Note: the PDK is modified. The flow below ran on IHP SG13G2 with a modified .lib file, in which the cells' delays, pin capacitances and power were randomly rescaled. The results are therefore not those of the original IHP SG13G2. The other PDK files (.lef, .gds, wire RC) are unchanged.

<file path="config.mk">
export PLATFORM = ihp-sg13g2
export DESIGN_NAME = serial_pattern_gen
export DESIGN_NICKNAME = d
export VERILOG_FILES = /design/src/rtl/serial_pattern_gen.sv
export SDC_FILE = /design/constraint.sdc
export NUM_CORES = 1
export LEC_CHECK = 0
export ABC_CLOCK_PERIOD_IN_PS = 800
export BUFFER_PORTS_ARGS = -buffer_cell sg13g2_buf_2
export CAP_MARGIN = 20
export CORE_UTILIZATION = 41
export CTS_CLUSTER_SIZE = 5
export DETAILED_ROUTE_END_ITERATION = 6
export LIB_FILES = /design/modified/sg13g2_stdcell_typ_1p20V_25C.lib
export PLACE_DENSITY = 0.62
export SYNTH_ARGS = -nofsm -noshare
export SYNTH_HDL_FRONTEND = slang
export SYNTH_SLANG_ARGS = --single-unit
</file>
<file path="constraint.sdc">
create_clock -name i_clk -period 0.8 [get_ports i_clk]
set_input_delay 0.04 -clock i_clk [delete_from_list [all_inputs] [get_ports i_clk]]
set_output_delay 0.04 -clock i_clk [all_outputs]
set_load 0.01 [all_outputs]
</file>
<file path="src/rtl/serial_pattern_gen.sv">
// ---------------------------------------------------------------------------
// serial_pattern_gen
//
// Bit-serial pattern transmitter. A request (pattern, length, repeat count) is
// taken over a start/ready handshake. The pattern is then driven MSB-first
// (bit len-1 first) on o_x, one bit per clock, for the requested number of
// repetitions. An optional idle gap separates repetitions. A one-cycle o_done
// pulse follows the final bit. i_abort cancels a transfer without o_done.
//
// Ports:
//   i_clk      clock, rising edge
//   i_rst      asynchronous reset, active high
//   i_start    request valid (accepted when o_ready=1)
//   o_ready    high in IDLE only (decoded from state)
//   i_pattern  pattern bits, bit len-1 transmitted first
//   i_len      bits per repetition (clamped to MAX_LEN, 0 = no bits)
//   i_reps     repetition count (0 treated as 1)
//   i_abort    synchronous cancel of an active transfer
//   o_x        serial data (registered)
//   o_x_valid  o_x carries a pattern bit this cycle (registered)
//   o_busy     transfer in progress, SHIFT or GAP (registered)
//   o_done     one-cycle pulse after the final bit (registered)
// ---------------------------------------------------------------------------
module serial_pattern_gen #(
    parameter int MAX_LEN    = 8,
    parameter int LEN_W      = 4,
    parameter int CNT_W      = 4,
    parameter int GAP_CYCLES = 0
) (
    input  logic               i_clk,
    input  logic               i_rst,
    input  logic               i_start,
    output logic               o_ready,
    input  logic [MAX_LEN-1:0] i_pattern,
    input  logic [LEN_W-1:0]   i_len,
    input  logic [CNT_W-1:0]   i_reps,
    input  logic               i_abort,
    output logic               o_x,
    output logic               o_x_valid,
    output logic               o_busy,
    output logic               o_done
);

    localparam int GAP_W = (GAP_CYCLES > 1) ? $clog2(GAP_CYCLES) : 1;
    localparam logic [GAP_W-1:0] GAP_LAST  = GAP_W'((GAP_CYCLES > 0) ? GAP_CYCLES - 1 : 0);
    localparam logic [GAP_W-1:0] GAP_ONE   = GAP_W'(1);
    localparam logic [LEN_W-1:0] MAX_LEN_L = LEN_W'(MAX_LEN);
    localparam logic [LEN_W-1:0] LEN_ZERO  = '0;
    localparam logic [LEN_W-1:0] LEN_ONE   = LEN_W'(1);
    localparam logic [CNT_W-1:0] CNT_ZERO  = '0;
    localparam logic [CNT_W-1:0] CNT_ONE   = CNT_W'(1);

    typedef enum logic [1:0] {
        S_IDLE  = 2'd0,
        S_SHIFT = 2'd1,
        S_GAP   = 2'd2,
        S_DONE  = 2'd3
    } state_t;

    state_t             r_state;
    logic [MAX_LEN-1:0] r_pat;        // pattern left-aligned: first bit at MSB
    logic [MAX_LEN-1:0] r_shift;      // remaining bits of the current repetition
    logic [LEN_W-1:0]   r_len_m1;     // effective length minus one, for reloads
    logic [LEN_W-1:0]   r_bit_cnt;    // bits still to send after the one on o_x
    logic [CNT_W-1:0]   r_reps_left;  // repetitions left, including the current one
    logic [GAP_W-1:0]   r_gap_cnt;    // gap cycles left after the current one

    logic [LEN_W-1:0]   w_len_eff;
    logic [LEN_W-1:0]   w_shamt;
    logic [MAX_LEN-1:0] w_aligned;
    logic [CNT_W-1:0]   w_reps_eff;

    assign w_len_eff  = (i_len > MAX_LEN_L) ? MAX_LEN_L : i_len;
    assign w_reps_eff = (i_reps == CNT_ZERO) ? CNT_ONE : i_reps;
    // Left-align the pattern so every repetition shifts out of the MSB
    // regardless of length; len=0 never reaches SHIFT, so its value is unused.
    assign w_shamt    = MAX_LEN_L - w_len_eff;
    assign w_aligned  = i_pattern << w_shamt;

    assign o_ready = (r_state == S_IDLE);

    always_ff @(posedge i_clk or posedge i_rst) begin
        if (i_rst) begin
            r_state     <= S_IDLE;
            r_pat       <= '0;
            r_shift     <= '0;
            r_len_m1    <= '0;
            r_bit_cnt   <= '0;
            r_reps_left <= '0;
            r_gap_cnt   <= '0;
            o_x         <= 1'b0;
            o_x_valid   <= 1'b0;
            o_busy      <= 1'b0;
            o_done      <= 1'b0;
        end else begin
            o_done <= 1'b0;
            case (r_state)
                S_IDLE: begin
                    // abort wins over a simultaneous start
                    if (i_start && !i_abort) begin
                        r_pat       <= w_aligned;
                        r_reps_left <= w_reps_eff;
                        if (w_len_eff == LEN_ZERO) begin
                            r_state <= S_DONE;
                            o_done  <= 1'b1;
                        end else begin
                            r_state   <= S_SHIFT;
                            o_busy    <= 1'b1;
                            o_x_valid <= 1'b1;
                            o_x       <= w_aligned[MAX_LEN-1];
                            r_shift   <= w_aligned << 1;
                            r_len_m1  <= w_len_eff - LEN_ONE;
                            r_bit_cnt <= w_len_eff - LEN_ONE;
                        end
                    end
                end

                S_SHIFT: begin
                    if (i_abort) begin
                        r_state   <= S_IDLE;
                        o_x       <= 1'b0;
                        o_x_valid <= 1'b0;
                        o_busy    <= 1'b0;
                    end else if (r_bit_cnt != LEN_ZERO) begin
                        o_x       <= r_shift[MAX_LEN-1];
                        r_shift   <= r_shift << 1;
                        r_bit_cnt <= r_bit_cnt - LEN_ONE;
                    end else if (r_reps_left > CNT_ONE) begin
                        r_reps_left <= r_reps_left - CNT_ONE;
                        if (GAP_CYCLES > 0) begin
                            r_state   <= S_GAP;
                            o_x       <= 1'b0;
                            o_x_valid <= 1'b0;
                            r_gap_cnt <= GAP_LAST;
                        end else begin
                            // back-to-back: first bit of the next repetition, no bubble
                            o_x       <= r_pat[MAX_LEN-1];
                            r_shift   <= r_pat << 1;
                            r_bit_cnt <= r_len_m1;
                        end
                    end else begin
                        r_state   <= S_DONE;
                        o_x       <= 1'b0;
                        o_x_valid <= 1'b0;
                        o_busy    <= 1'b0;
                        o_done    <= 1'b1;
                    end
                end

                S_GAP: begin
                    if (i_abort) begin
                        r_state   <= S_IDLE;
                        o_x       <= 1'b0;
                        o_x_valid <= 1'b0;
                        o_busy    <= 1'b0;
                    end else if (r_gap_cnt == '0) begin
                        r_state   <= S_SHIFT;
                        o_x_valid <= 1'b1;
                        o_x       <= r_pat[MAX_LEN-1];
                        r_shift   <= r_pat << 1;
                        r_bit_cnt <= r_len_m1;
                    end else begin
                        r_gap_cnt <= r_gap_cnt - GAP_ONE;
                    end
                end

                S_DONE: begin
                    r_state <= S_IDLE;
                end

                default: begin
                    r_state <= S_IDLE;
                end
            endcase
        end
    end

endmodule

</file>
<file path="ihp-sg13g2_excerpts/config.mk">
# From ihp-sg13g2/config.mk (excerpt)
# A value set with ?= is a default, which the design's own settings replace.
export DONT_USE_CELLS += \
sg13g2_lgcp_1 \
sg13g2_sighold \
sg13g2_slgcp_1 \
sg13g2_dfrbp_2
export CORE_MARGIN ?= 17.5
export PLACE_DENSITY ?= 0.65
export MIN_ROUTING_LAYER    ?= Metal2
export MAX_ROUTING_LAYER    ?= Metal5
</file>
<file path="ihp-sg13g2_excerpts/tech.lef">
# From ihp-sg13g2/lef/sg13g2_tech.lef (excerpt)
LAYER Metal2
  TYPE ROUTING ;
  DIRECTION VERTICAL ;
  PITCH 0.48 ;
  WIDTH 0.20 ;
END Metal2
LAYER Metal3
  TYPE ROUTING ;
  DIRECTION HORIZONTAL ;
  PITCH 0.42 ;
  WIDTH 0.20 ;
END Metal3
LAYER Metal4
  TYPE ROUTING ;
  DIRECTION VERTICAL ;
  PITCH 0.48 ;
  WIDTH 0.20 ;
END Metal4
LAYER Metal5
  TYPE ROUTING ;
  DIRECTION HORIZONTAL ;
  PITCH 0.42 ;
  WIDTH 0.20 ;
END Metal5
# From ihp-sg13g2/lef/sg13g2_stdcell.lef (excerpt)
SITE CoreSite
  CLASS CORE ;
  SIZE 0.48 BY 3.78 ;
END CoreSite
</file>
<file path="ihp-sg13g2_excerpts/setRC.tcl">
# From ihp-sg13g2/setRC.tcl (excerpt)
# Resistance in kohm and capacitance in pF, per um of wire. Final timing uses extracted values instead.
set_layer_rc -layer Metal2 -resistance 2.53519E-03 -capacitance 1.69121E-04
set_layer_rc -layer Metal3 -resistance 1.54329E-03 -capacitance 1.82832E-04
set_layer_rc -layer Metal4 -resistance 6.31424E-04 -capacitance 1.66454E-04
set_layer_rc -layer Metal5 -resistance 6.84051E-04 -capacitance 8.57431E-05
set_wire_rc -signal -resistance 2.07259E-03 -capacitance 1.73072E-04
set_wire_rc -clock -resistance 2.48603E-03 -capacitance 1.44812E-04
</file>
<file path="ihp-sg13g2_excerpts/modified/cells.lib">
/* modified .lib (not the original values) */
/* An excerpt, not the whole library; the values are the modified ones that the flow read. It holds,
   for a selection of cell families, the type with the most instances after synthesis (run 1). It
   also covers part of the worst setup path after layout (run 1). Delay tables are given for some
   arcs of that path, cut to the rows and columns near its slews and loads. Where several tables fit
   an arc's edges, the slowest sets its delay; tables that set no delay on this path are left out.
   The other tables are samples, cut to their first index points. Other cells, attributes and tables
   are omitted. */
/* /design/modified/sg13g2_stdcell_typ_1p20V_25C.lib (modified) */
library (sg13g2_stdcell_typ_1p20V_25C) {
  delay_model : table_lookup;
  capacitive_load_unit (1,pf);
  leakage_power_unit : "1pW";
  time_unit : "1ns";
  voltage_unit : "1V";
  nom_voltage : 1.2;
  power_lut_template (POWER_7x7ds1) {
    variable_1 : input_transition_time;
    variable_2 : total_output_net_capacitance;
  }
  lu_table_template (TIMING_DELAY_7x7ds1) {
    variable_1 : input_net_transition;
    variable_2 : total_output_net_capacitance;
  }
  power_lut_template (passive_POWER_7x1ds1) {
    variable_1 : input_transition_time;
  }
  cell (sg13g2_a21oi_1) {
    area : 9.072;
    cell_leakage_power : 148.82;
    pin (Y) {
      direction : "output";
      function : "!((A1*A2)+B1)";
    }
    pin (A1) {
      direction : "input";
      capacitance : 0.00268239;
      rise_capacitance : 0.00265747;
      fall_capacitance : 0.00270731;
    }
    pin (A2) {
      direction : "input";
      capacitance : 0.00271405;
      rise_capacitance : 0.00275528;
      fall_capacitance : 0.00267281;
    }
    pin (B1) {
      direction : "input";
      capacitance : 0.00256168;
      rise_capacitance : 0.00262443;
      fall_capacitance : 0.00249893;
    }
  }
  cell (sg13g2_a221oi_1) {
    area : 14.5152;
    pin (Y) {
      direction : "output";
      function : "!((A1*A2)+(B1*B2)+C1)";
      timing () {
        related_pin : "B1";
        timing_sense : negative_unate;
        timing_type : combinational;
        when : "(A1 * !A2 * B2 * !C1)";
        cell_fall (TIMING_DELAY_7x7ds1) {
          index_1 ("0.0186, 0.0966, 0.174");
          index_2 ("0.001, 0.0234");
          values ( \
            "0.0447847, 0.137732", \
            "0.0756905, 0.17921", \
            "0.0953637, 0.215816" \
          );
        }
      }
    }
    pin (A1) {
      direction : "input";
      capacitance : 0.00264023;
      rise_capacitance : 0.00261771;
      fall_capacitance : 0.00266275;
    }
    pin (A2) {
      direction : "input";
      capacitance : 0.0026722;
      rise_capacitance : 0.00271518;
      fall_capacitance : 0.00262923;
    }
    pin (B1) {
      direction : "input";
      capacitance : 0.00260283;
      rise_capacitance : 0.00259543;
      fall_capacitance : 0.00261024;
    }
    pin (B2) {
      direction : "input";
      capacitance : 0.00268833;
      rise_capacitance : 0.00274587;
      fall_capacitance : 0.00263079;
    }
    pin (C1) {
      direction : "input";
      capacitance : 0.00254175;
      rise_capacitance : 0.0026107;
      fall_capacitance : 0.0024728;
    }
  }
  cell (sg13g2_and2_1) {
    area : 9.072;
    cell_leakage_power : 199.535;
    pin (X) {
      direction : "output";
      function : "(A*B)";
      timing () {
        related_pin : "A";
        timing_sense : positive_unate;
        timing_type : combinational;
        cell_rise (TIMING_DELAY_7x7ds1) {
          index_1 ("0.0186, 0.0966, 0.174");
          index_2 ("0.001, 0.0234, 0.039");
          values ( \
            "0.0676235, 0.137784, 0.182361", \
            "0.100457, 0.17161, 0.216109", \
            "0.122003, 0.193999, 0.238729" \
          );
        }
      }
    }
    pin (A) {
      direction : "input";
      capacitance : 0.00261884;
      rise_capacitance : 0.0026207;
      fall_capacitance : 0.00261696;
    }
    pin (B) {
      direction : "input";
      capacitance : 0.0026122;
      rise_capacitance : 0.00266718;
      fall_capacitance : 0.00255722;
    }
  }
  cell (sg13g2_buf_1) {
    area : 7.2576;
    pin (X) {
      direction : "output";
      function : "A";
      timing () {
        related_pin : "A";
        timing_sense : positive_unate;
        timing_type : combinational;
        cell_fall (TIMING_DELAY_7x7ds1) {
          index_1 ("0.0186, 0.0966");
          index_2 ("0.001, 0.0234, 0.039");
          values ( \
            "0.0374158, 0.0766026, 0.10137", \
            "0.0606917, 0.100917, 0.12573" \
          );
        }
      }
    }
    pin (A) {
      direction : "input";
      capacitance : 0.00221812;
      rise_capacitance : 0.00224688;
      fall_capacitance : 0.00218937;
    }
  }
  cell (sg13g2_buf_2) {
    area : 9.072;
    cell_leakage_power : 370.352;
    pin (X) {
      direction : "output";
      function : "A";
      timing () {
        related_pin : "A";
        timing_sense : positive_unate;
        timing_type : combinational;
        cell_rise (TIMING_DELAY_7x7ds1) {
          index_1 ("0.0966, 0.174, 0.3294");
          index_2 ("0.001, 0.0468");
          values ( \
            "0.066391, 0.116953", \
            "0.0835904, 0.135205", \
            "0.108482, 0.163099" \
          );
        }
      }
    }
    pin (A) {
      direction : "input";
      capacitance : 0.00256687;
      rise_capacitance : 0.00260974;
      fall_capacitance : 0.00252401;
    }
  }
  cell (sg13g2_dfrbpq_1) {
    area : 48.9888;
    cell_leakage_power : 1021.03;
    pin (Q) {
      direction : "output";
      function : "IQ";
      timing () {
        related_pin : "CLK";
        timing_sense : non_unate;
        timing_type : rising_edge;
        cell_fall (TIMING_DELAY_7x7ds1) {
          index_1 ("0.0186, 0.0966, 0.174");
          index_2 ("0.001, 0.0234");
          values ( \
            "0.0863996, 0.117106", \
            "0.107461, 0.138238", \
            "0.121619, 0.15238" \
          );
        }
      }
    }
    pin (CLK) {
      direction : "input";
      capacitance : 0.00315744;
      rise_capacitance : 0.00338506;
      fall_capacitance : 0.00289187;
      internal_power () {
        rise_power (passive_POWER_7x1ds1) {
          index_1 ("0.0186, 0.0966");
          values ( \
            "0.0113782, 0.0109803" \
          );
        }
      }
    }
    pin (D) {
      direction : "input";
      capacitance : 0.00161837;
      rise_capacitance : 0.00160686;
      fall_capacitance : 0.00162988;
    }
    pin (RESET_B) {
      direction : "input";
      capacitance : 0.00579879;
      rise_capacitance : 0.00581011;
      fall_capacitance : 0.00578935;
    }
    ff (IQ,IQN) {
      clear : "RESET_B'";
      clocked_on : "CLK";
      next_state : "D";
    }
  }
  cell (sg13g2_inv_1) {
    area : 5.4432;
    cell_leakage_power : 59.223;
    pin (Y) {
      direction : "output";
      function : "!(A)";
      timing () {
        related_pin : "A";
        timing_sense : negative_unate;
        timing_type : combinational;
        cell_rise (TIMING_DELAY_7x7ds1) {
          index_1 ("0.0186, 0.0966");
          index_2 ("0.001, 0.0234");
          values ( \
            "0.0141896, 0.0585789", \
            "0.027485, 0.0878915" \
          );
        }
      }
    }
    pin (A) {
      direction : "input";
      capacitance : 0.00358431;
      rise_capacitance : 0.003649;
      fall_capacitance : 0.00351964;
    }
  }
  cell (sg13g2_mux2_1) {
    area : 18.144;
    cell_leakage_power : 234.022;
    pin (X) {
      direction : "output";
      function : "(!S*A0)+(S*A1)";
      timing () {
        related_pin : "A0";
        timing_sense : positive_unate;
        timing_type : combinational;
        cell_rise (TIMING_DELAY_7x7ds1) {
          index_1 ("0.0186, 0.0966");
          index_2 ("0.001, 0.0234, 0.039");
          values ( \
            "0.080873, 0.153164, 0.198604", \
            "0.117227, 0.189858, 0.235397" \
          );
        }
      }
    }
    pin (A0) {
      direction : "input";
      capacitance : 0.0035313;
      rise_capacitance : 0.00358522;
      fall_capacitance : 0.00347736;
    }
    pin (A1) {
      direction : "input";
      capacitance : 0.00366345;
      rise_capacitance : 0.00371716;
      fall_capacitance : 0.00360975;
    }
    pin (S) {
      direction : "input";
      capacitance : 0.00641389;
      rise_capacitance : 0.00647267;
      fall_capacitance : 0.00635512;
    }
  }
  cell (sg13g2_nand2_1) {
    area : 7.2576;
    cell_leakage_power : 139.742;
    pin (Y) {
      direction : "output";
      function : "!(A*B)";
      internal_power () {
        related_pin : "B";
        rise_power (POWER_7x7ds1) {
          index_1 ("0.0186, 0.0966");
          index_2 ("0.001, 0.0234");
          values ( \
            "0.0015537, 0.00167122", \
            "0.00143219, 0.00156279" \
          );
        }
      }
    }
    pin (A) {
      direction : "input";
      capacitance : 0.00363627;
      rise_capacitance : 0.00368883;
      fall_capacitance : 0.00358372;
    }
    pin (B) {
      direction : "input";
      capacitance : 0.00375243;
      rise_capacitance : 0.003901;
      fall_capacitance : 0.00360385;
    }
  }
  cell (sg13g2_nand3b_1) {
    area : 12.7008;
    pin (Y) {
      direction : "output";
      function : "!(!A_N*B*C)";
      timing () {
        related_pin : "B";
        timing_sense : negative_unate;
        timing_type : combinational;
        cell_fall (TIMING_DELAY_7x7ds1) {
          index_1 ("0.0186, 0.0966");
          index_2 ("0.001, 0.0234");
          values ( \
            "0.0438606, 0.150088", \
            "0.0632018, 0.176232" \
          );
        }
      }
    }
    pin (A_N) {
      direction : "input";
      capacitance : 0.00280043;
      rise_capacitance : 0.00283818;
      fall_capacitance : 0.00276266;
    }
    pin (B) {
      direction : "input";
      capacitance : 0.00374609;
      rise_capacitance : 0.00387928;
      fall_capacitance : 0.0036129;
    }
    pin (C) {
      direction : "input";
      capacitance : 0.0037672;
      rise_capacitance : 0.00392005;
      fall_capacitance : 0.00361435;
    }
  }
  cell (sg13g2_nor2_1) {
    area : 7.2576;
    cell_leakage_power : 121.068;
    pin (Y) {
      direction : "output";
      function : "!(A+B)";
    }
    pin (A) {
      direction : "input";
      capacitance : 0.00279743;
      rise_capacitance : 0.00277121;
      fall_capacitance : 0.00282365;
    }
    pin (B) {
      direction : "input";
      capacitance : 0.00268554;
      rise_capacitance : 0.00275335;
      fall_capacitance : 0.00261771;
    }
  }
  cell (sg13g2_nor4_2) {
    area : 21.7728;
    pin (Y) {
      direction : "output";
      function : "!(A+B+C+D)";
      timing () {
        related_pin : "A";
        timing_sense : negative_unate;
        timing_type : combinational;
        cell_rise (TIMING_DELAY_7x7ds1) {
          index_1 ("0.0186, 0.0966, 0.174");
          index_2 ("0.001, 0.0468, 0.078");
          values ( \
            "0.0878512, 0.30503, 0.45069", \
            "0.107961, 0.325575, 0.471758", \
            "0.121118, 0.341007, 0.487356" \
          );
        }
      }
    }
    pin (A) {
      direction : "input";
      capacitance : 0.00529817;
      rise_capacitance : 0.00523696;
      fall_capacitance : 0.00535937;
    }
    pin (B) {
      direction : "input";
      capacitance : 0.00525979;
      rise_capacitance : 0.00524383;
      fall_capacitance : 0.00527574;
    }
    pin (C) {
      direction : "input";
      capacitance : 0.0052183;
      rise_capacitance : 0.00524414;
      fall_capacitance : 0.00519245;
    }
    pin (D) {
      direction : "input";
      capacitance : 0.00509125;
      rise_capacitance : 0.00526119;
      fall_capacitance : 0.00492132;
    }
  }
  cell (sg13g2_o21ai_1) {
    area : 9.072;
    cell_leakage_power : 215.288;
    pin (Y) {
      direction : "output";
      function : "!((A1+A2)*B1)";
      timing () {
        related_pin : "A2";
        timing_sense : negative_unate;
        timing_type : combinational;
        cell_rise (TIMING_DELAY_7x7ds1) {
          index_1 ("0.0186, 0.0966");
          index_2 ("0.001, 0.0234");
          values ( \
            "0.0561444, 0.207709", \
            "0.0843815, 0.241912" \
          );
        }
      }
      internal_power () {
        related_pin : "B1";
        rise_power (POWER_7x7ds1) {
          index_1 ("0.0186, 0.0966");
          index_2 ("0.001, 0.0234");
          values ( \
            "0.00191602, 0.00249704", \
            "0.0017425, 0.00223001" \
          );
        }
      }
    }
    pin (A1) {
      direction : "input";
      capacitance : 0.00367499;
      rise_capacitance : 0.00377596;
      fall_capacitance : 0.00357402;
    }
    pin (A2) {
      direction : "input";
      capacitance : 0.00364125;
      rise_capacitance : 0.00384502;
      fall_capacitance : 0.00343749;
    }
    pin (B1) {
      direction : "input";
      capacitance : 0.0034985;
      rise_capacitance : 0.00359659;
      fall_capacitance : 0.00340041;
    }
  }
  cell (sg13g2_or2_1) {
    area : 9.072;
    cell_leakage_power : 202.215;
    pin (X) {
      direction : "output";
      function : "(A+B)";
      timing () {
        related_pin : "A";
        timing_sense : positive_unate;
        timing_type : combinational;
        cell_rise (TIMING_DELAY_7x7ds1) {
          index_1 ("0.0186, 0.0966, 0.174");
          index_2 ("0.001, 0.0234");
          values ( \
            "0.042275, 0.0917557", \
            "0.0701478, 0.120021", \
            "0.0881227, 0.138648" \
          );
        }
      }
    }
    pin (A) {
      direction : "input";
      capacitance : 0.00278969;
      rise_capacitance : 0.00277901;
      fall_capacitance : 0.00280035;
    }
    pin (B) {
      direction : "input";
      capacitance : 0.00259575;
      rise_capacitance : 0.00265432;
      fall_capacitance : 0.00253716;
    }
  }
  cell (sg13g2_xor2_1) {
    area : 14.5152;
    cell_leakage_power : 264.288;
    pin (X) {
      direction : "output";
      function : "(A^B)";
      timing () {
        related_pin : "A";
        timing_sense : non_unate;
        timing_type : combinational;
        cell_rise (TIMING_DELAY_7x7ds1) {
          index_1 ("0.0186, 0.0966, 0.174");
          index_2 ("0.001, 0.0234, 0.039");
          values ( \
            "0.0458064, 0.14872, 0.219206", \
            "0.0681249, 0.174538, 0.245253", \
            "0.081783, 0.196271, 0.267578" \
          );
        }
      }
    }
    pin (A) {
      direction : "input";
      capacitance : 0.00551546;
      rise_capacitance : 0.0055811;
      fall_capacitance : 0.0054498;
    }
    pin (B) {
      direction : "input";
      capacitance : 0.00493019;
      rise_capacitance : 0.0050081;
      fall_capacitance : 0.00485227;
    }
  }
}
</file>
The following results are with the modified .lib, not the original.
Cells and area after synthesis (run 1), for the excerpt's cell types

Cells by type:

| cell                          | number | total area (um^2) |
|---|---|---|
| o21ai_1                       | 35     | 317.5 |
| dfrbpq_1                      | 33     | 1,616.6 |
| nand2_1                       | 25     | 181.4 |
| nor2_1                        | 19     | 137.9 |
| inv_1                         | 18     | 98.0 |
| a21oi_1                       | 16     | 145.2 |
| mux2_1                        | 10     | 181.4 |
| and2_1                        | 8      | 72.6 |
| a221oi_1                      | 7      | 101.6 |
| nand3b_1                      | 6      | 76.2 |
| buf_2                         | 6      | 54.4 |
| or2_1                         | 5      | 45.4 |
| buf_1                         | 5      | 36.3 |
| nor4_2                        | 1      | 21.8 |
| xor2_1                        | 1      | 14.5 |
| types not in the excerpt (15) | 76     | 796.1 |
| total                         | 271    | 3,896.9 |

Worst setup path after layout (run 1), arc by arc

Loads are pin plus wire capacitance. Wire resistance can move a delay away from a plain table lookup.

Kind: register to register
Clock arrival at the launching flip-flop: 0.1514 ns

Arcs:

| cell     | timing arc | edges        | wire delay to the input (ns) | input slew (ns) | fanout | output load (pF) | cell delay (ns) | output arrival (ns) |
|---|---|---|---|---|---|---|---|---|
| dfrbpq_1 | CLK to Q   | rise to fall | 0.0000                       | 0.0290          | 2      | 0.0111           | 0.1029          | 0.2544 |
| nor4_2   | A to Y     | fall to rise | 0.0001                       | 0.0238          | 2      | 0.0111           | 0.1369          | 0.3913 |
| buf_2    | A to X     | rise to rise | 0.0001                       | 0.1178          | 2      | 0.0112           | 0.0824          | 0.4738 |
| nand3b_1 | B to Y     | rise to fall | 0.0002                       | 0.0265          | 2      | 0.0095           | 0.0864          | 0.5604 |
| buf_1    | A to X     | fall to fall | 0.0001                       | 0.0790          | 1      | 0.0073           | 0.0666          | 0.6271 |
| buf_1    | A to X     | fall to fall | 0.0001                       | 0.0235          | 1      | 0.0049           | 0.0457          | 0.6729 |
| nand2_1  | B to Y     | fall to rise | 0.0000                       | 0.0178          | 1      | 0.0031           | 0.0252          | 0.6981 |
| a221oi_1 | B1 to Y    | rise to fall | 0.0000                       | 0.0244          | 1      | 0.0055           | 0.0658          | 0.7639 |
| o21ai_1  | A2 to Y    | fall to rise | 0.0000                       | 0.0936          | 1      | 0.0029           | 0.0964          | 0.8604 |

Arrival: 0.8604 ns
Data required time: 0.8812 ns
Path slack: 0.0208 ns

The following results are with the modified .lib, not the original.
==> results.json, run 1 <==
{
  "io_pins": 25,
  "hold_viol_final": 0,
  "start_kind": "flip-flop",
  "grt_first_pass_wirelength_um": 13300,
  "routedWlPerCell_um": 22.0,
  "area_growth_pct": 23.6,
  "worstPathBufferInverterCount": 3,
  "irDropWorstVdd_v": 0.0117,
  "fmaxAchievable_ghz": 1.28,
  "critPathKind": "reg2reg",
  "synth_cell_type_count": 30,
  "yosysSeqAreaShare_pct": 41.5,
  "cts_tree": "built",
  "multiInputGateArea_um2": 2070,
  "syn_nets": 291,
  "insertion_delay_ps": 150,
  "die_x_um": 132,
  "first_global_vias": 2344,
  "critPathTopFamily": "simple AND/OR/NAND/NOR gates",
  "end_kind": "flip-flop",
  "rsz0062_at_grt": "yes",
  "die_h_um": 132,
  "grt_use_total_pct": 6.65,
  "worstPathArrival_ps": 860,
  "cts_sinks": 33,
  "synth_comb_area_leader": "simple AND/OR/NAND/NOR gates",
  "slew_headroom_pct": 92.5,
  "setup_violations": 0,
  "core-area_um2": 9160,
  "netlist_area_um2": 3900,
  "drtPass1Iterations": 4,
  "layout-drive-gt1-share_pct": 17.5,
  "status": "finished, final reports clean",
  "layout_min_cycle_time_ps": 779,
  "place_ws_ps": -24.7,
  "required_ps": 880,
  "start_util_pct": 42.5,
  "n_antenna_cell": 0,
  "postSynthAreaPerCell_um2": 14.4,
  "fillers": 545,
  "routed_wl_um": 8190,
  "worst_pin_slew_ps": 187,
  "pwr_density_cell_nw_per_um2": 1020,
  "finalCritPeriodShare_pct": 97.4,
  "drt_iter0_drc": 191,
  "hp-class": "in2reg",
  "skew_ps": 2.38,
  "ys.warnings.count": 1,
  "port-buffer-count": 24,
  "drv_cap": 0,
  "postCtsHoldBufs": 0,
  "p_leak_nw": 499,
  "dieArea_um2": 17600,
  "dp_hpwl_um": 6540,
  "cpMostUsedCell": "buf_1",
  "drv_fanout": 0,
  "gp_congestion": 0.506,
  "yosys.area_share.simple_pct": 26.5,
  "path_clk_slew_ps": 30,
  "numCtsBuffers": 9,
  "final_nets": 387,
  "cts_max_level": 3,
  "ys_ff_latch": 33,
  "antenna_found_initial": 0,
  "rows": 25,
  "regArea_um2": 1620,
  "synth_xor_area_share_pct": 0.372,
  "ant_nets": 0,
  "synth-compound-area-share_pct": 21.1,
  "worstPathMaxFanout": 2,
  "worstPathCellList": "nor4_2, buf_2, nand3b_1, buf_1, buf_1, nand2_1, a221oi_1, o21ai_1",
  "slowest_delay_ps": 140,
  "synthCells": 271,
  "vias": 2256,
  "grt_max_degree": 9,
  "dpl-instance-area_um2": 4530,
  "synth_mux_area_share_pct": 4.66,
  "final.setup.worst_slack_ps": 20.7,
  "tapCellCount": 0,
  "vias_per_cell": 6.06,
  "cts_buffer_depth": 2,
  "drc": 0,
  "fin_area_um2": 4820,
  "overflow": 0,
  "cts_root_buf": "buf_4",
  "finalMaxSlewViolations": 0,
  "crit_slowest_cell": "nor4_2"
}
synthesized netlist by cell type (all sizes together):
master	count	area share, %
o21ai	35	8.1
and3	2	0.65
dfrbpq	33	41
mux2	10	4.7
nand2	25	4.7
xor2	1	0.37
or2	5	1.2
buf	13	3.3
a21o	9	2.9
nor2	20	3.8
nor3	10	2.3
nand4	2	0.56
nor2b	11	2.6
or3	1	0.33
inv	18	2.5
nand3b	6	2.0
or4	1	0.37
nand3	14	3.3
and2	8	1.9
nand2b	7	1.6
a22oi	12	3.3
nor4	4	1.4
a221oi	7	2.6
a21oi	17	4.1
through the flow:
step,util (%),setup TNS (ps),total power [mW],hold slack [ps],instances
global route,52.6,-151,5.14,10.9,372
finish,52.6,0,4.90,17.5,372
global placement,49.4,-10.9,3.83,167,348
CTS,51.4,0,4.87,20.2,365
floorplan,-,0,3.44,85.0,271
detailed placement,49.4,-96.7,3.84,169,348
where the power goes:
part,internal (mW),switching (mW)
sequential,2.74,0.138
combinational,0.515,0.500
clock,0.551,0.460
registers in the layout, summed over array words and instances (netlist names):
signal,cells
r_pat,8
r_bit_cnt,4
r_shift,7
r_state,2
r_len_m1,4
r_reps_left,4
o_busy,1
o_done,1
o_x_valid,1
o_x,1
final cells by class:
cell class / count / area share (%)
repair buffers: 98 / 17.8
multi-input cells: 207 / 43.0
clock inverters: 7 / 0.791
flip-flops and latches: 33 / 33.6
inverters: 18 / 2.03
clock buffers: 9 / 2.71
metal layers:
metal | part of all wire (%) | wire length (um) | vias to the layer above | GRT usage [%]
Metal1 | - | - | 1187 | -
Metal2 | 50 | 4070 | 1033 | 15.8
Metal3 | 48 | 3910 | 36 | 11.2
Metal4 | 2.6 | 214 | 0 | 0.108
Metal5 | 0 | 0 | - | 0
cell families after synthesis:
family | count (synthesis)
AND/OR/NAND/NOR | 116
AO/OA/AOI/OAI | 80
flip-flops | 33
buffers and inverters | 31
multiplexers | 10
XOR/XNOR | 1
final timing paths:
| kind | startpoint | end | slack, ps | cells after the start |
|---|---|---|---|---|
| min in group asynchronous | i_rst | r_reps_left[2] | 110 | 2 |
| max in group asynchronous | i_rst | r_pat[2] | 480 | 4 |
| min | i_abort | r_state[0] | 20 | 2 |
| max reg2reg | r_bit_cnt[3] | o_x | 20 | 8 |
| max | r_bit_cnt[3] | o_x | 20 | 8 |
| min reg2reg | r_len_m1[3] | r_len_m1[3] | 170 | 1 |
layout by cell type (no fill, tap or decap), types with 6 or more instances in the layout:
cell type	instances
buf_1	50
buf_2	42
o21ai_1	35
dfrbpq_1	31
inv_1	25
nand2_1	24
nor2_1	19
a21oi_1	16
nand3_1	14
a22oi_1	12
buf_4	12
nor2b_1	11
mux2_1	10
a21o_1	9
and2_1	8
nor3_1	8
nand2b_1	7
a221oi_1	7
nand3b_1	6
timing repair:
action | in CTS | in global routing
pin swaps | 3 | 16
resized for setup | 0 | 15
setup endpoints to repair | 2 | 25
setup buffers | 1 | 7
Note: power is estimated with default switching activity, not from simulation.
==> inputs of run 2 (changes only) <==
--- a/config.mk
+++ b/config.mk
@@ -5,7 +5,7 @@
 export SDC_FILE = /design/constraint.sdc
 export NUM_CORES = 1
 export LEC_CHECK = 0
-export ABC_CLOCK_PERIOD_IN_PS = 800
+export ABC_CLOCK_PERIOD_IN_PS = 860
 export BUFFER_PORTS_ARGS = -buffer_cell sg13g2_buf_2
 export CAP_MARGIN = 20
 export CORE_UTILIZATION = 41
==> constraint.sdc (replaced) <==
create_clock -name i_clk -period 0.86 [get_ports i_clk]
set_input_delay 0.043 -clock i_clk [delete_from_list [all_inputs] [get_ports i_clk]]
set_output_delay 0.043 -clock i_clk [all_outputs]
set_load 0.01 [all_outputs]
The following results are with the modified .lib, not the original.
==> results.json, run 2 (synthesis gave the netlist of run 1 again) <==
{
  "status": "finished, final reports clean",
  "numCtsBuffers": 9,
  "layout_commonest_cell": "buf_1",
  "vias": 2180,
  "rr_worst_depth": 8,
  "cp-endpoint": "r_shift[3]",
  "grt_max_degree": 9,
  "r2r_end": "r_shift[3]",
  "layout_min_cycle_time_ps": 841,
  "finalCritPeriodShare_pct": 97.8,
  "gp_congestion": 0.503,
  "finalMaxSlewViolations": 0,
  "start_util_pct": 42.5,
  "top_register": "r_pat",
  "final_nets": 369,
  "cts_root_buf": "buf_4",
  "setup_violations": 0,
  "routed_wl_um": 7910,
  "power_frac_seq_pct": 59.9,
  "hold_viol_final": 0,
  "critPathKind": "reg2reg",
  "timing.hold.ws_ps": 28.5,
  "final_cell_mix": "buf_1, o21ai_1, dfrbpq_1, buf_2, inv_1",
  "cts_buffer_depth": 2,
  "pwr_density_cell_nw_per_um2": 963,
  "p_leak_nw": 511,
  "port-buffer-count": 24,
  "crit_start": "r_bit_cnt[3]",
  "worstPathArrival_ps": 920,
  "overflow": 0,
  "io_pins": 25,
  "reg_top3": "r_pat x8, r_shift x7",
  "worst_pin_slew_ps": 181,
  "drv_fanout": 0,
  "first_global_vias": 2190,
  "dp_hpwl_um": 6280,
  "ant_nets": 0,
  "cts_sinks": 33,
  "cts_max_level": 3,
  "tapCellCount": 0,
  "drc": 0,
  "rsz0062_at_grt": "yes",
  "power_frac_comb_pct": 19.5,
  "layout-drive-gt1-share_pct": 15.3,
  "routedWlPerCell_um": 22.4,
  "fmaxAchievable_ghz": 1.19,
  "start_kind": "flip-flop",
  "required_ps": 940,
  "n_antenna_cell": 0,
  "worstPathMaxFanout": 5,
  "dieArea_um2": 17600,
  "drtPass1Iterations": 4,
  "core-area_um2": 9160,
  "insertion_delay_ps": 150,
  "switchingPower_mw": 0.999,
  "rows": 25,
  "largest_register_ffs": 8,
  "hp-class": "in2reg",
  "timing.rr.start": "r_bit_cnt[3]",
  "cts_tree": "built",
  "grt_first_pass_wirelength_um": 12600,
  "irDropWorstVdd_v": 0.00871,
  "intPower_mw": 3.49,
  "grt_use_total_pct": 6.36,
  "area_growth_pct": 19.7,
  "slew_headroom_pct": 92.8,
  "die_x_um": 132,
  "p_clk_share_pct": 20.6,
  "path_clk_slew_ps": 30,
  "die_h_um": 132,
  "final_util_pct": 50.9,
  "end_kind": "flip-flop",
  "drv_cap": 0,
  "switching_share_pct": 22.2,
  "vias_per_cell": 6.16,
  "reg2reg_slack_ps": 20,
  "drt_iter0_drc": 112,
  "skew_ps": 4.84,
  "antenna_found_initial": 0
}
## run 2: cell count changes in the layout (fill, tap and decap cells not counted)
| cell | delta |
|---|---|
| buf_2 | -12 |
| buf_1 | -5 |
| a21oi_1 | -2 |
| a21oi_2 | +2 |
| buf_4 | -1 |
| nor2_1 | -1 |
| nor2_2 | +1 |
| nor3_1 | +1 |
| nor3_2 | -1 |
## run 2: per-stage QoR
stage               std cells  setup WS, ps  area (um^2)  setup TNS, ps  total power [mW]
floorplan                 271           116         3900              0              3.20
global placement          333         -13.0         4390          -13.0              3.51
detailed placement        333         -6.05         4390          -10.9              3.52
CTS                       349          26.9         4560              0              4.47
global route              354         -9.30         4660          -16.8              4.73
finish                    354          19.1         4660              0              4.49
## run 2: critical path, cell delays in order, from the launching register on
cell and delay (ps):
dfrbpq_2 110, nor4_2 140, buf_4 100, buf_8 50, buf_1 50, nand2b_1 60, a21oi_2 50, a221oi_1 120
o21ai_1 100
## run 2: power by group through the flow
| stage | Clock (mW) | Sequential, mW | Combinational [mW] |
|---|---|---|---|
| 4_1_cts | 0.960 | 2.69 | 0.824 |
| 3_3_place_gp | 0 | 2.70 | 0.812 |
| 2_1_floorplan | 0 | 2.68 | 0.520 |
| 6_report | 0.926 | 2.69 | 0.878 |
| 3_5_place_dp | 0 | 2.70 | 0.820 |
| 5_1_grt | 1.05 | 2.72 | 0.974 |
## run 2: area by class of cell
cell class / instances / area (um^2)
Clock inverter: 7 / 38.1
Timing Repair Buffer: 80 / 699
Multi-Input combinational cell: 207 / 2080
Fill cell: 546 / 4500
Sequential cell: 33 / 1620
Inverter: 18 / 98.0
Clock buffer: 9 / 131
## run 2: how the worst min path moves through the flow
| stage | startpoint | to | slack, ps | depth (start not counted) |
|---|---|---|---|---|
| 2_1_floorplan | i_abort | r_state[0] | 90 | 1 |
| 3_3_place_gp | r_len_m1[3] | r_len_m1[3] | 170 | 1 |
| 3_5_place_dp | r_len_m1[3] | r_len_m1[3] | 170 | 1 |
| 4_1_cts | i_abort | r_state[0] | 20 | 2 |
| 5_1_grt | i_abort | r_state[0] | 20 | 2 |
| 6_report | i_abort | r_state[0] | 30 | 2 |
## run 2: timing repair
action,in CTS,in global routing
setup buffers,0,6
hold buffers,0,0
gates resized for setup,0,11
setup endpoints to repair,0,17
## run 2: layer usage
| layer | track usage, % | vias to the layer above | wire [um] |
|---|---|---|---|
| Metal5 | 0 | - | 0 |
| Metal4 | 0.0807 | 0 | 224 |
| Metal3 | 10.9 | 33 | 3770 |
| Metal2 | 14.9 | 1003 | 3920 |
| Metal1 | - | 1144 | - |
==> inputs of run 3 (changes only) <==
--- a/config.mk
+++ b/config.mk
@@ -9,6 +9,7 @@
 export BUFFER_PORTS_ARGS = -buffer_cell sg13g2_buf_2
 export CAP_MARGIN = 20
 export CORE_UTILIZATION = 41
+export CTS_BUF_LIST = sg13g2_buf_16
 export CTS_CLUSTER_SIZE = 5
 export DETAILED_ROUTE_END_ITERATION = 6
 export LIB_FILES = /design/modified/sg13g2_stdcell_typ_1p20V_25C.lib
The following results are with the modified .lib, not the original.
==> results.json, run 3 (synthesis gave the netlist of run 1 again) <==
{
  "rsz0062_at_grt": "yes",
  "dpl-instance-area_um2": 4390,
  "die_x_um": 132,
  "wl_metal4_um": 145,
  "pwr_density_cell_nw_per_um2": 1250,
  "skew_ps": 1.88,
  "end_kind": "flip-flop",
  "cts_max_level": 3,
  "drc": 0,
  "fillers": 529,
  "tapCellCount": 0,
  "critPathKind": "reg2reg",
  "intPower_mw": 4.94,
  "status": "finished, final reports clean",
  "drt_iter0_drc": 99,
  "wl_metal2_um": 4020,
  "overflow": 0,
  "dp_cells": 333,
  "layout_commonest_cell": "buf_1",
  "worstPathArrival_ps": 860,
  "numCtsBuffers": 9,
  "ant_nets": 0,
  "layout-drive-gt1-share_pct": 15.0,
  "cts_sinks": 33,
  "final.setup.worst_slack_ps": 32.9,
  "core-area_um2": 9160,
  "dp_hpwl_um": 6280,
  "final_nets": 369,
  "hp-class": "in2reg",
  "finalCritPeriodShare_pct": 96.2,
  "drv_cap": 0,
  "cts_tree": "built",
  "insertion_delay_ps": 110,
  "gp_congestion": 0.503,
  "drtPass1Iterations": 4,
  "regArea_um2": 1620,
  "reg_top3": "r_pat x8, r_shift x7",
  "multiInputGateArea_um2": 2060,
  "worstPathCellList": "nor4_2, buf_4, buf_8, buf_1, nand2b_1, a21oi_1, a221oi_1, o21ai_1",
  "wl_metal3_um": 3790,
  "die_h_um": 132,
  "first_global_vias": 2202,
  "setup_violations": 0,
  "io_pins": 25,
  "top_register": "r_pat",
  "cts_buffer_depth": 2,
  "layout_min_cycle_time_ps": 827,
  "slew_headroom_pct": 92.8,
  "instances_no_fill": 354,
  "irDropWorstVdd_v": 0.0100,
  "area_growth_pct": 26.2,
  "fin_area_um2": 4920,
  "power_frac_seq_pct": 44.1,
  "switching_share_pct": 19.3,
  "vias_per_cell": 6.14,
  "n_antenna_cell": 0,
  "vias": 2172,
  "slowest_delay_ps": 140,
  "start_kind": "flip-flop",
  "required_ps": 900,
  "drv_fanout": 0,
  "switchingPower_mw": 1.18,
  "p_leak_nw": 502,
  "grt_max_degree": 9,
  "start_util_pct": 42.5,
  "cts_root_buf": "buf_16",
  "routed_wl_um": 7960,
  "routedWlPerCell_um": 22.5,
  "grt_use_total_pct": 6.42,
  "largest_register_ffs": 8,
  "power_frac_comb_pct": 14.2,
  "port-buffer-count": 24,
  "final_cell_mix": "buf_1, o21ai_1, buf_2, dfrbpq_1, inv_1",
  "p_clk_share_pct": 41.7,
  "place_ws_ps": -6.05,
  "hold_viol_final": 0,
  "rows": 25,
  "worstPathMaxFanout": 5,
  "grt_first_pass_wirelength_um": 12700,
  "antenna_found_initial": 0,
  "dieArea_um2": 17600,
  "crit_slowest_cell": "nor4_2",
  "path_clk_slew_ps": 20,
  "finalMaxSlewViolations": 0,
  "worst_pin_slew_ps": 180,
  "fmaxAchievable_ghz": 1.21
}
run 3: layer usage:
| metal | GRT usage, % | vias to the layer above | part of all wire, % |
|---|---|---|---|
| Metal1 | - | 1145 | - |
| Metal5 | 0 | - | 0 |
| Metal4 | 0.135 | 0 | 1.8 |
| Metal2 | 15.3 | 1002 | 51 |
| Metal3 | 10.8 | 25 | 48 |
run 3: area by class of cell:
| cell class | instances | share of cell area (%) |
|---|---|---|
| Clock buffer | 9 | 8.30 |
| Clock inverter | 7 | 0.775 |
| Inverter | 18 | 1.99 |
| Multi-Input combinational cell | 207 | 42.0 |
| Sequential cell | 33 | 33.0 |
| Timing Repair Buffer | 80 | 13.9 |
run 3: power groups by stage:
stage                     Sequential [mW]  Clock [mW]  Combinational [mW]
after global routing                 2.73        2.67               0.962
after global placement               2.70           0               0.812
final                                2.70        2.55               0.868
after detailed placement             2.70           0               0.820
after CTS                            2.69        2.58               0.825
after floorplan                      2.68           0               0.520
run 3: what timing repair did:
item	CTS	global route
hold buffers	0	0
setup buffers	0	5
resized for setup	0	8
endpoints found under the setup margin	0	16
hold endpoints to repair	0	0
run 3: path summary, 6_finish.rpt:
path                                    from     endpoint  slack [ps]  cells past startpoint
worst max-delay path            r_bit_cnt[3]   r_shift[3]          30                      8
worst min-delay path                 i_abort   r_state[0]          70                      2
worst max register to register  r_bit_cnt[3]   r_shift[3]          30                      8
worst min register to register   r_len_m1[3]  r_len_m1[3]         170                      1
max in group asynchronous              i_rst   r_state[1]         520                      3
min in group asynchronous              i_rst     r_pat[2]         140                      2
run 3: metrics by stage:
| stage | util [%] | hold WS, ps | setup TNS [ps] | power (mW) |
|---|---|---|---|---|
| after global placement | 47.9 | 168 | -13.0 | 3.51 |
| after floorplan | - | 88.0 | 0 | 3.20 |
| after CTS | 52.8 | 66.7 | 0 | 6.10 |
| after global routing | 53.7 | 70.3 | -7.49 | 6.36 |
| final | 53.7 | 69.0 | 0 | 6.12 |
| after detailed placement | 47.9 | 167 | -10.9 | 3.52 |
run 3: worst max-delay path: cells and delay by family (launching register included):
kind | cells | cell delay, ps
simple gates | 2 | 190
buf+inv | 3 | 200
compound gates | 3 | 260
flops | 1 | 110
